==> src/rtl/if_pkg.sv <==
// rtl/if_pkg.sv - shared types and constants for the fetch stage and its instruction queue.
package if_pkg;

  localparam int IF_XLEN    = 64;
  localparam int INST_BYTES = 4;
  localparam int LINE_BYTES = 8;

  typedef struct packed {
    logic [IF_XLEN-1:0] pc;
    logic [31:0]        inst;
  } fetch_entry_t;

  typedef enum logic [1:0] {
    IF_FETCH = 2'd0,
    IF_STALL = 2'd1,
    IF_HALT  = 2'd2
  } if_state_t;

endpackage

==> src/rtl/fetch_queue.sv <==
// rtl/fetch_queue.sv - circular buffer of fetch entries: 2-wide write, 1-wide read, synchronous flush.
module fetch_queue
  import if_pkg::*;
#(
  parameter  int DEPTH = 8,
  localparam int PW    = $clog2(DEPTH),
  localparam int CW    = $clog2(DEPTH + 1)
) (
  input  logic         i_clk,
  input  logic         i_rst_n,
  input  logic         i_flush,
  input  logic [1:0]   i_wr_n,
  input  fetch_entry_t i_wr_data0,
  input  fetch_entry_t i_wr_data1,
  input  logic         i_rd_en,
  output fetch_entry_t o_rd_data,
  output logic [CW-1:0] o_count
);

  fetch_entry_t  r_mem [DEPTH];
  logic [PW-1:0] r_head;
  logic [PW-1:0] r_tail;
  logic [CW-1:0] r_count;

  // Storage is not reset; only the pointers and count define what is live.
  always_ff @(posedge i_clk) begin
    if (!i_flush) begin
      if (i_wr_n != 2'd0) r_mem[r_tail] <= i_wr_data0;
      if (i_wr_n == 2'd2) r_mem[r_tail + PW'(1)] <= i_wr_data1;
    end
  end

  always_ff @(posedge i_clk or negedge i_rst_n) begin
    if (!i_rst_n) begin
      r_head  <= '0;
      r_tail  <= '0;
      r_count <= '0;
    end else if (i_flush) begin
      r_head  <= '0;
      r_tail  <= '0;
      r_count <= '0;
    end else begin
      r_tail  <= r_tail + PW'(i_wr_n);
      r_head  <= r_head + PW'(i_rd_en);
      r_count <= r_count + CW'(i_wr_n) - CW'(i_rd_en);
    end
  end

  assign o_rd_data = r_mem[r_head];
  assign o_count   = r_count;

endmodule

==> src/rtl/if_fetch_queue.sv <==
// rtl/if_fetch_queue.sv - fetch PC, fetch FSM and line split feeding decode through fetch_queue.
// Optional FQ_BYPASS_EN: an accepted line reaches if_* in the same cycle when the queue is empty.
module if_fetch_queue
  import if_pkg::*;
#(
  parameter  int FQ_DEPTH = 8,
  parameter  int XLEN     = IF_XLEN,
  localparam int CW       = $clog2(FQ_DEPTH + 1)
) (
  input  logic            clock,
  input  logic            reset,
  output logic [XLEN-1:0] proc2Icache_addr,
  input  logic [63:0]     Icache_data_out,
  input  logic            Icache_valid_out,
  input  logic            redirect_valid,
  input  logic [XLEN-1:0] redirect_pc,
  input  logic            halt,
  input  logic            dec_ready,
  output logic            if_valid,
  output logic [31:0]     if_inst,
  output logic [XLEN-1:0] if_pc,
  output logic [CW-1:0]   fq_count
);

  logic [XLEN-1:0] r_fetch_pc;
  if_state_t       r_state;
  if_state_t       w_state_next;

  logic [CW-1:0]   w_q_count;
  fetch_entry_t    w_head;
  logic            w_q_valid;
  logic            w_deq_q;
  logic [CW-1:0]   w_free;
  logic [CW-1:0]   w_need;
  logic            w_space;
  logic            w_accept;
  logic [XLEN-1:0] w_pc_plus4;
  fetch_entry_t    w_e0;
  fetch_entry_t    w_e1;
  logic [1:0]      w_wr_n;
  fetch_entry_t    w_wr0;
  logic            w_unused_redirect_lo;

  assign w_unused_redirect_lo = ^redirect_pc[1:0];

  assign w_q_valid  = (w_q_count != '0);
  assign w_deq_q    = w_q_valid && dec_ready;
  // A same-cycle dequeue frees a slot for the incoming line.
  assign w_free     = CW'(FQ_DEPTH) - w_q_count + CW'(w_deq_q);
  assign w_need     = r_fetch_pc[2] ? CW'(1) : CW'(2);
  assign w_space    = (w_free >= w_need);
  assign w_accept   = (r_state == IF_FETCH) && Icache_valid_out && w_space && !redirect_valid;
  assign w_pc_plus4 = r_fetch_pc + XLEN'(INST_BYTES);

  always_comb begin
    w_e0.pc   = IF_XLEN'(r_fetch_pc);
    w_e0.inst = r_fetch_pc[2] ? Icache_data_out[63:32] : Icache_data_out[31:0];
    w_e1.pc   = IF_XLEN'(w_pc_plus4);
    w_e1.inst = Icache_data_out[63:32];
  end

  always_comb begin
    w_wr_n   = 2'd0;
    w_wr0    = w_e0;
    if_valid = w_q_valid;
    if_inst  = w_q_valid ? w_head.inst : 32'd0;
    if_pc    = w_q_valid ? XLEN'(w_head.pc) : '0;
    if (w_accept) w_wr_n = r_fetch_pc[2] ? 2'd1 : 2'd2;
`ifdef FQ_BYPASS_EN
    if (w_accept && !w_q_valid) begin
      if_valid = 1'b1;
      if_inst  = w_e0.inst;
      if_pc    = XLEN'(w_e0.pc);
      if (dec_ready) begin
        w_wr_n = w_wr_n - 2'd1;
        w_wr0  = w_e1;
      end
    end
`endif
  end

  fetch_queue #(.DEPTH(FQ_DEPTH)) u_fetch_queue (
    .i_clk      (clock),
    .i_rst_n    (reset),
    .i_flush    (redirect_valid),
    .i_wr_n     (w_wr_n),
    .i_wr_data0 (w_wr0),
    .i_wr_data1 (w_e1),
    .i_rd_en    (w_deq_q),
    .o_rd_data  (w_head),
    .o_count    (w_q_count)
  );

  always_comb begin
    w_state_next = r_state;
    if (redirect_valid) begin
      w_state_next = IF_FETCH;
    end else if (halt) begin
      w_state_next = IF_HALT;
    end else begin
      case (r_state)
        IF_FETCH: if (!w_space) w_state_next = IF_STALL;
        IF_STALL: if (w_space)  w_state_next = IF_FETCH;
        default:  w_state_next = r_state;
      endcase
    end
  end

  always_ff @(posedge clock or negedge reset) begin
    if (!reset) begin
      r_fetch_pc <= '0;
      r_state    <= IF_FETCH;
    end else begin
      r_state <= w_state_next;
      if (redirect_valid)
        r_fetch_pc <= {redirect_pc[XLEN-1:2], 2'b00};
      else if (w_accept)
        r_fetch_pc <= r_fetch_pc[2] ? w_pc_plus4 : r_fetch_pc + XLEN'(LINE_BYTES);
    end
  end

  assign proc2Icache_addr = r_fetch_pc;
  assign fq_count         = w_q_count;

endmodule

==> config.mk <==
export PLATFORM = asap7
export DESIGN_NAME = if_fetch_queue
export DESIGN_NICKNAME = d
export VERILOG_FILES = /design/src/rtl/if_pkg.sv /design/src/rtl/fetch_queue.sv /design/src/rtl/if_fetch_queue.sv
export SDC_FILE = /design/constraint.sdc
export NUM_CORES = 1
export LEC_CHECK = 0
export BUFFER_PORTS_ARGS = -buffer_cell BUFx3_ASAP7_75t_R
export CAP_MARGIN = 25
export CORE_MARGIN = 1.2
export CORE_UTILIZATION = 44
export CORNER = BC
export DETAILED_ROUTE_END_ITERATION = 8
export SLEW_MARGIN = 10
export SYNTH_ARGS = -nofsm -noshare
export SYNTH_HDL_FRONTEND = slang
export SYNTH_SLANG_ARGS = --single-unit
==> constraint.sdc <==
# times in ps, capacitances in fF
create_clock -name clock -period 530 [get_ports clock]
set_input_delay 79.5 -clock clock [delete_from_list [all_inputs] [get_ports clock]]
set_output_delay 79.5 -clock clock [all_outputs]
set_load 10 [all_outputs]
==> impl_metrics.py, run 1 <==
metrics = {
    "floorplan": {
        "io_pins": 299,
        "die_area_sq_um": 1622,
        "design.core.area_sq_um": 1419,
        "chipHeight_um": 40.27,
        "placementRows": 139,
        "die_w_um": 40.27,
        "initial_core_util_pct": 44.49,
    },
    "synth": {
        "seq_area_frac_synth_pct": 39.19,
        "yosysMostFrequentCell": "NAND2x1",
        "synth.distinct_cells": 42,
        "synth_top_area_share_pct": 34.75,
        "synth_ff_type": "DFFHQNx1",
        "async_reset_ff_share_pct": 8.959,
        "synth_seq_cells": 826,
        "synth_area_per_cell_sq_um": 0.1230,
        "syn_area_sq_um": 631.1,
        "synth_warnings": 1,
        "synth_area_leaders": "DFFHQNx1 35%, NAND2x1 13%, OA211x2 11%",
        "synth_commonest_cells": "910 x NAND2x1, 752 x DFFHQNx1, 630 x OA21x2, 607 x OA211x2, 472 x INVx1",
        "synthCells": 5132,
        "synth_top_area_cell": "DFFHQNx1",
    },
    "grt": {
        "grt_max_degree": 183,
        "track_usage_pct": 12.01,
        "grt-ovfl-total": 0,
        "grt_pass1_vias": 40040,
        "grt_pass1_wl_mm": 24.45,
    },
    "clock_tree": {
        "cts_buffer_depth": 3,
        "cts.sinks": 826,
        "cts-resized-gates": 0,
        "root_buffer": "BUFx8",
        "cts_tree": "built",
        "clkLatencyLatePin_ps": 80,
        "h-tree-depth": 2,
        "cts_buffers": 46,
        "clkTransAtPathRegs_ps": 15,
        "cts_setup_buffers": 0,
    },
    "route": {
        "vias": 47170,
        "finalWirelength_mm": 16.92,
        "drtAntennaViolNets": 0,
        "drc": 0,
        "wl_per_cell_um": 3.069,
        "drt-initial-drc-count": 1179,
        "first_pass_iters": 7,
        "vias_per_cell": 8.555,
        "wl_m2_mm": 6.744,
        "m4_length_mm": 1.544,
        "dr_wl_m3_mm": 8.159,
    },
    "timing": {
        "whs_ps": 12.69,
        "worst_pin_slew_ps": 302.1,
        "max_slew_margin_pct": 5.605,
        "drv_slew": 0,
        "hold_violations": 0,
        "min_period_ps": 510.3,
        "setup_viol": 0,
        "skew_ps": 8.492,
        "fmax_mhz": 1959,
        "rsz0062_at_grt": "false",
        "tns_ps": 0,
        "setup_ws_ps": 19.65,
        "fin_crit_sh_pct": 96.29,
    },
    "final_layout": {
        "final_cells": 5513,
        "drive_gt1_share_pct": 34.56,
        "syn_to_final_growth_pct": 5.066,
        "diodes": 0,
        "nNetsFinal": 5262,
    },
    "run": {
        "cap_violations": 0,
    },
    "power": {
        "clockPowerShare_pct": 16.9,
        "totalPowerFinal_mw": 11.02,
        "p_comb_share_pct": 47.3,
        "leakage_nw": 429.5,
        "p_seq_share_pct": 35.7,
        "p_sw_share_pct": 37.77,
        "power_density_nw_per_um2": 16620,
        "ir_drop_v": 0.009095,
        "p_switching_mw": 4.163,
        "p_int_mw": 6.859,
    },
    "min_path": {
        "min_path_cells": 2,
        "hold_start": "redirect_pc[2]",
        "holdCritPathClass": "in2reg",
    },
    "placement": {
        "place_ws_ps": 117.2,
        "portBuffers": 292,
        "place_congestion": 0.5671,
        "hpwlAfterDp_mm": 10.14,
        "place_inst": 5423,
    },
    "worst_setup_path": {
        "required_ps": 451,
        "worstRegToRegCells": 7,
        "end_kind": "output pin",
        "cp-start-kind": "flip-flop",
        "path_class": "reg2out",
        "r2r-start": "u_fetch_queue.o_count[0]$_DFF_PN0_",
        "crit_start": "u_fetch_queue.r_head[0]$_DFF_PN0_",
        "crit_path_max_fanout": 71,
        "worstPathArrival_ps": 431,
    },
    "outcome": {
        "outcome": "finished clean",
    },
}
## final timing paths
| check | endpoint | slack, ps |
|---|---|---|
| hold reg to reg | u_fetch_queue.r_mem[1][34]$_DFFE_PP_ | 37 |
| max in group asynchronous | proc2Icache_addr[4]$_DFFE_PN0P_ | 439 |
| setup reg to reg | u_fetch_queue.r_mem[4][42]$_DFFE_PP_ | 136 |
| hold / removal | proc2Icache_addr[2]$_DFFE_PN0P_ | 13 |
| min in group asynchronous | proc2Icache_addr[37]$_DFFE_PN0P_ | 18 |
| setup / recovery | if_pc[22] | 20 |
## routing by layer
metal,up-vias,track usage [%],share of wire (%)
M1,17410,-,-
M2,26740,29.51,40
M3,2689,24.58,48
M4,318,2.146,9.1
M5,2,2.069,2.8
M6,0,0,0
M7,-,0,0
## power groups by stage
stage / sequential [mW] / clock [mW] / combinational (mW)
2_1_floorplan: 3.92 / 0 / 4.36
3_3_place_gp: 4.02 / 0 / 5.18
3_5_place_dp: 4.02 / 0 / 5.19
4_1_cts: 3.94 / 1.88 / 5.21
5_1_grt: 3.97 / 1.95 / 5.41
6_report: 3.94 / 1.87 / 5.22
## sequential cells by signal (all words and copies together) (netlist names)
signal and count:
proc2Icache_addr 62, r_state 2, u_fetch_queue.o_count 4, u_fetch_queue.r_head 3, u_fetch_queue.r_mem 752, u_fetch_queue.r_tail 3
## what timing repair did
item	in CTS	in global routing
hold buffers	0	1
endpoints found under the setup margin	0	0
endpoints found under the hold margin	0	2
## layout make-up
cell class	count	area [sq um]
Tie cell	78	3.412
Timing Repair Buffer	385	36.70
Multi-Input combinational cell	3317	325.1
Fill cell	7512	755.6
Tap cell	348	10.15
Clock buffer	77	18.79
Clock inverter	9	0.8311
Inverter	473	20.79
Sequential cell	826	247.3
## placed cells by master (no fill, tap or decap), types with 14 or more instances in the layout
cell type	instances
NAND2x1	910
DFFHQNx1	752
OA21x2	630
OA211x2	607
INVx1	468
OR3x1	395
AO21x1	383
BUFx3	348
NOR2x1	119
DFFASRHQNx1	74
TIEHIx1	74
BUFx16f	47
AND3x1	42
OR4x1	31
BUFx6f	31
AO32x1	29
OR2x2	26
AO221x1	20
AND2x2	18
AND4x1	15
AO22x1	14
## kinds of logic (layout without fill, tap and decap cells)
family	Yosys count	in the layout	synth area share [%]
buffers and inverters	987	944	9.379
adders and majority gates	2	2	0.05313
AOI/OAI and AO/OA	1715	1715	28.77
other	2	78	0.01386
xor gates and xnor gates	9	9	0.2287
and+or+nand+nor	1591	1591	22.37
DFF	826	826	39.19
## worst max-delay path, cell delays in order (launching register included)
cell and delay (ps):
DFFASRHQNx1 75, BUFx6f 34, BUFx16f 41, OA211x2 48, OR3x1 20, OA211x2 26, BUFx3 23
## stage by stage
stage,utilization [%],instance area (sq um)
finish,46.74,663.1
global route,46.74,663.1
CTS,46.67,662.1
detailed placement,45.29,642.5
global placement,45.27,642.2
floorplan,-,634.4
Note: power is estimated with default switching activity, not from simulation.
==> inputs of run 2 (changes only) <==
--- a/config.mk
+++ b/config.mk
@@ -11,6 +11,7 @@
 export CORE_UTILIZATION = 44
 export CORNER = BC
 export DETAILED_ROUTE_END_ITERATION = 8
+export REMOVE_ABC_BUFFERS = 1
 export SLEW_MARGIN = 10
 export SYNTH_ARGS = -nofsm -noshare
 export SYNTH_HDL_FRONTEND = slang
==> run 2 against run 1 <==
Critical path depth stayed put. Via count is 0.72% lower. Maximum frequency fell by 1.1%. Largest power group unchanged.
==> impl_metrics.py, run 2 (synthesized netlist as in run 1, its figures left out) <==
metrics = {
    "clock_tree": {
        "h-tree-depth": 2,
        "clkLatencyLatePin_ps": 84,
        "cts_tree": "built",
        "clkTransAtPathRegs_ps": 18,
        "cts_buffer_depth": 3,
        "cts-resized-gates": 0,
        "cts.sinks": 826,
        "cts_buffers": 46,
        "root_buffer": "BUFx8",
    },
    "worst_setup_path": {
        "worstPathArrival_ps": 436,
        "path_class": "reg2out",
        "cp-start-kind": "flip-flop",
        "crit_path_max_fanout": 92,
        "required_ps": 451,
        "end_kind": "output pin",
    },
    "final_layout": {
        "syn_to_final_growth_pct": 5.307,
        "regMostFlops": "u_fetch_queue.r_mem",
        "diodes": 0,
        "mostFrequentLayoutCells": "910 x NAND2x1, 752 x DFFHQNx1, 630 x OA21x2",
        "fillCellCount": 7473,
        "nNetsFinal": 5262,
        "fin_area_sq_um": 664.6,
        "multi_input_area_sq_um": 325.1,
        "layout.area.seq_sq_um": 247.3,
        "layout_commonest_cell": "NAND2x1",
        "drive_gt1_share_pct": 34.54,
        "largest_reg_flops": 752,
    },
    "floorplan": {
        "initial_core_util_pct": 44.49,
        "io_pins": 299,
        "design.core.area_sq_um": 1419,
        "chipHeight_um": 40.27,
        "placementRows": 139,
        "die_w_um": 40.27,
        "die_area_sq_um": 1622,
    },
    "route": {
        "vias_per_cell": 8.494,
        "finalWirelength_mm": 16.54,
        "vias": 46830,
        "wl_per_cell_um": 3.001,
        "drc": 0,
        "first_pass_iters": 5,
        "drt-initial-drc-count": 1186,
        "drtAntennaViolNets": 0,
    },
    "timing": {
        "setup_viol": 0,
        "hold_violations": 0,
        "tns_ps": 0,
        "skew_ps": 10.87,
        "fin_crit_sh_pct": 97.33,
        "worst_pin_slew_ps": 272.4,
        "whs_ps": 7.309,
        "fmax_mhz": 1939,
        "min_period_ps": 515.8,
        "rsz0062_at_grt": "false",
        "max_slew_margin_pct": 14.89,
        "drv_slew": 0,
    },
    "placement": {
        "portBuffers": 292,
        "place_congestion": 0.5515,
        "dpl-instance-area_sq_um": 643.1,
        "hpwlAfterDp_mm": 9.988,
    },
    "power": {
        "leakage_nw": 431.4,
        "power_density_nw_per_um2": 16570,
        "totalPowerFinal_mw": 11.01,
        "ir_drop_v": 0.008510,
    },
    "grt": {
        "grt_pass1_wl_mm": 24.02,
        "grt-ovfl-total": 0,
        "track_usage_pct": 11.74,
        "grt_pass1_vias": 40090,
        "grt_max_degree": 142,
    },
    "outcome": {
        "outcome": "finished clean",
    },
    "min_path": {
        "holdCritPathClass": "in2reg",
    },
    "run": {
        "cap_violations": 0,
    },
}
run 2: cell types whose count changed in the layout (fill, tap and decap cells not counted), sizes merged:
cell	change
BUF	-8
CKINVDC	+3
INV	+5
run 2: where the power goes:
group,internal (mW),switching (mW),leakage (nW)
Clock,0.978,0.905,19.1
Sequential,3.49,0.454,116
Combinational,2.37,2.82,296
Total,6.83,4.18,431
run 2: timing repair:
action                                 4_1_cts  5_1_grt
setup buffers                                0        0
endpoints found under the hold margin        1        7
hold buffers                                 1        1
run 2: through the flow:
stage	setup WS (ps)	cells	utilization, %
6_report	14.16	5513	46.85
5_1_grt	14.97	5513	46.85
4_1_cts	66.08	5508	46.77
3_5_place_dp	106.7	5421	45.33
3_3_place_gp	110.1	5419	45.30
2_1_floorplan	-1784	4694	-
run 2: worst paths after layout:
check,from,endpoint,slack [ps],depth (start not counted)
worst max-delay path,u_fetch_queue.r_head[1]$_DFF_PN0_,if_pc[49],14,6
worst min-delay path,redirect_pc[10],proc2Icache_addr[10]$_DFFE_PN0P_,7,2
worst max register to register,u_fetch_queue.o_count[0]$_DFF_PN0_,u_fetch_queue.r_mem[2][66]$_DFFE_PP_,114,7
worst min register to register,u_fetch_queue.r_mem[1][34]$_DFFE_PP_,u_fetch_queue.r_mem[1][34]$_DFFE_PP_,37,1
max in group asynchronous,reset,proc2Icache_addr[5]$_DFFE_PN0P_,438,3
min in group asynchronous,reset,proc2Icache_addr[32]$_DFFE_PN0P_,13,2
run 2: per-layer routing:
metal / vias to the layer above / GRT usage (%) / wire [um]
M1: 17410 / - / -
M2: 26390 / 29.21 / 6699
M3: 2718 / 23.83 / 7901
M4: 306 / 1.942 / 1505
M5: 4 / 2.110 / 438
M6: 0 / 0 / 0
M7: - / 0 / 0
run 2: cell type report:
type,count,share of cell area [%]
Tap cell,348,1.527
Timing Repair Buffer,385,5.647
Sequential cell,826,37.22
Clock inverter,17,0.3400
Multi-Input combinational cell,3317,48.91
Clock buffer,69,2.716
Inverter,473,3.128
Tie cell,78,0.5133
run 2: worst max-delay path, cell delays in order (launching register included):
cell         delay, ps
DFFASRHQNx1         59
BUFx6f              27
BUFx6f              29
OA211x2             78
OR3x1               21
OA211x2             29
BUFx3               24
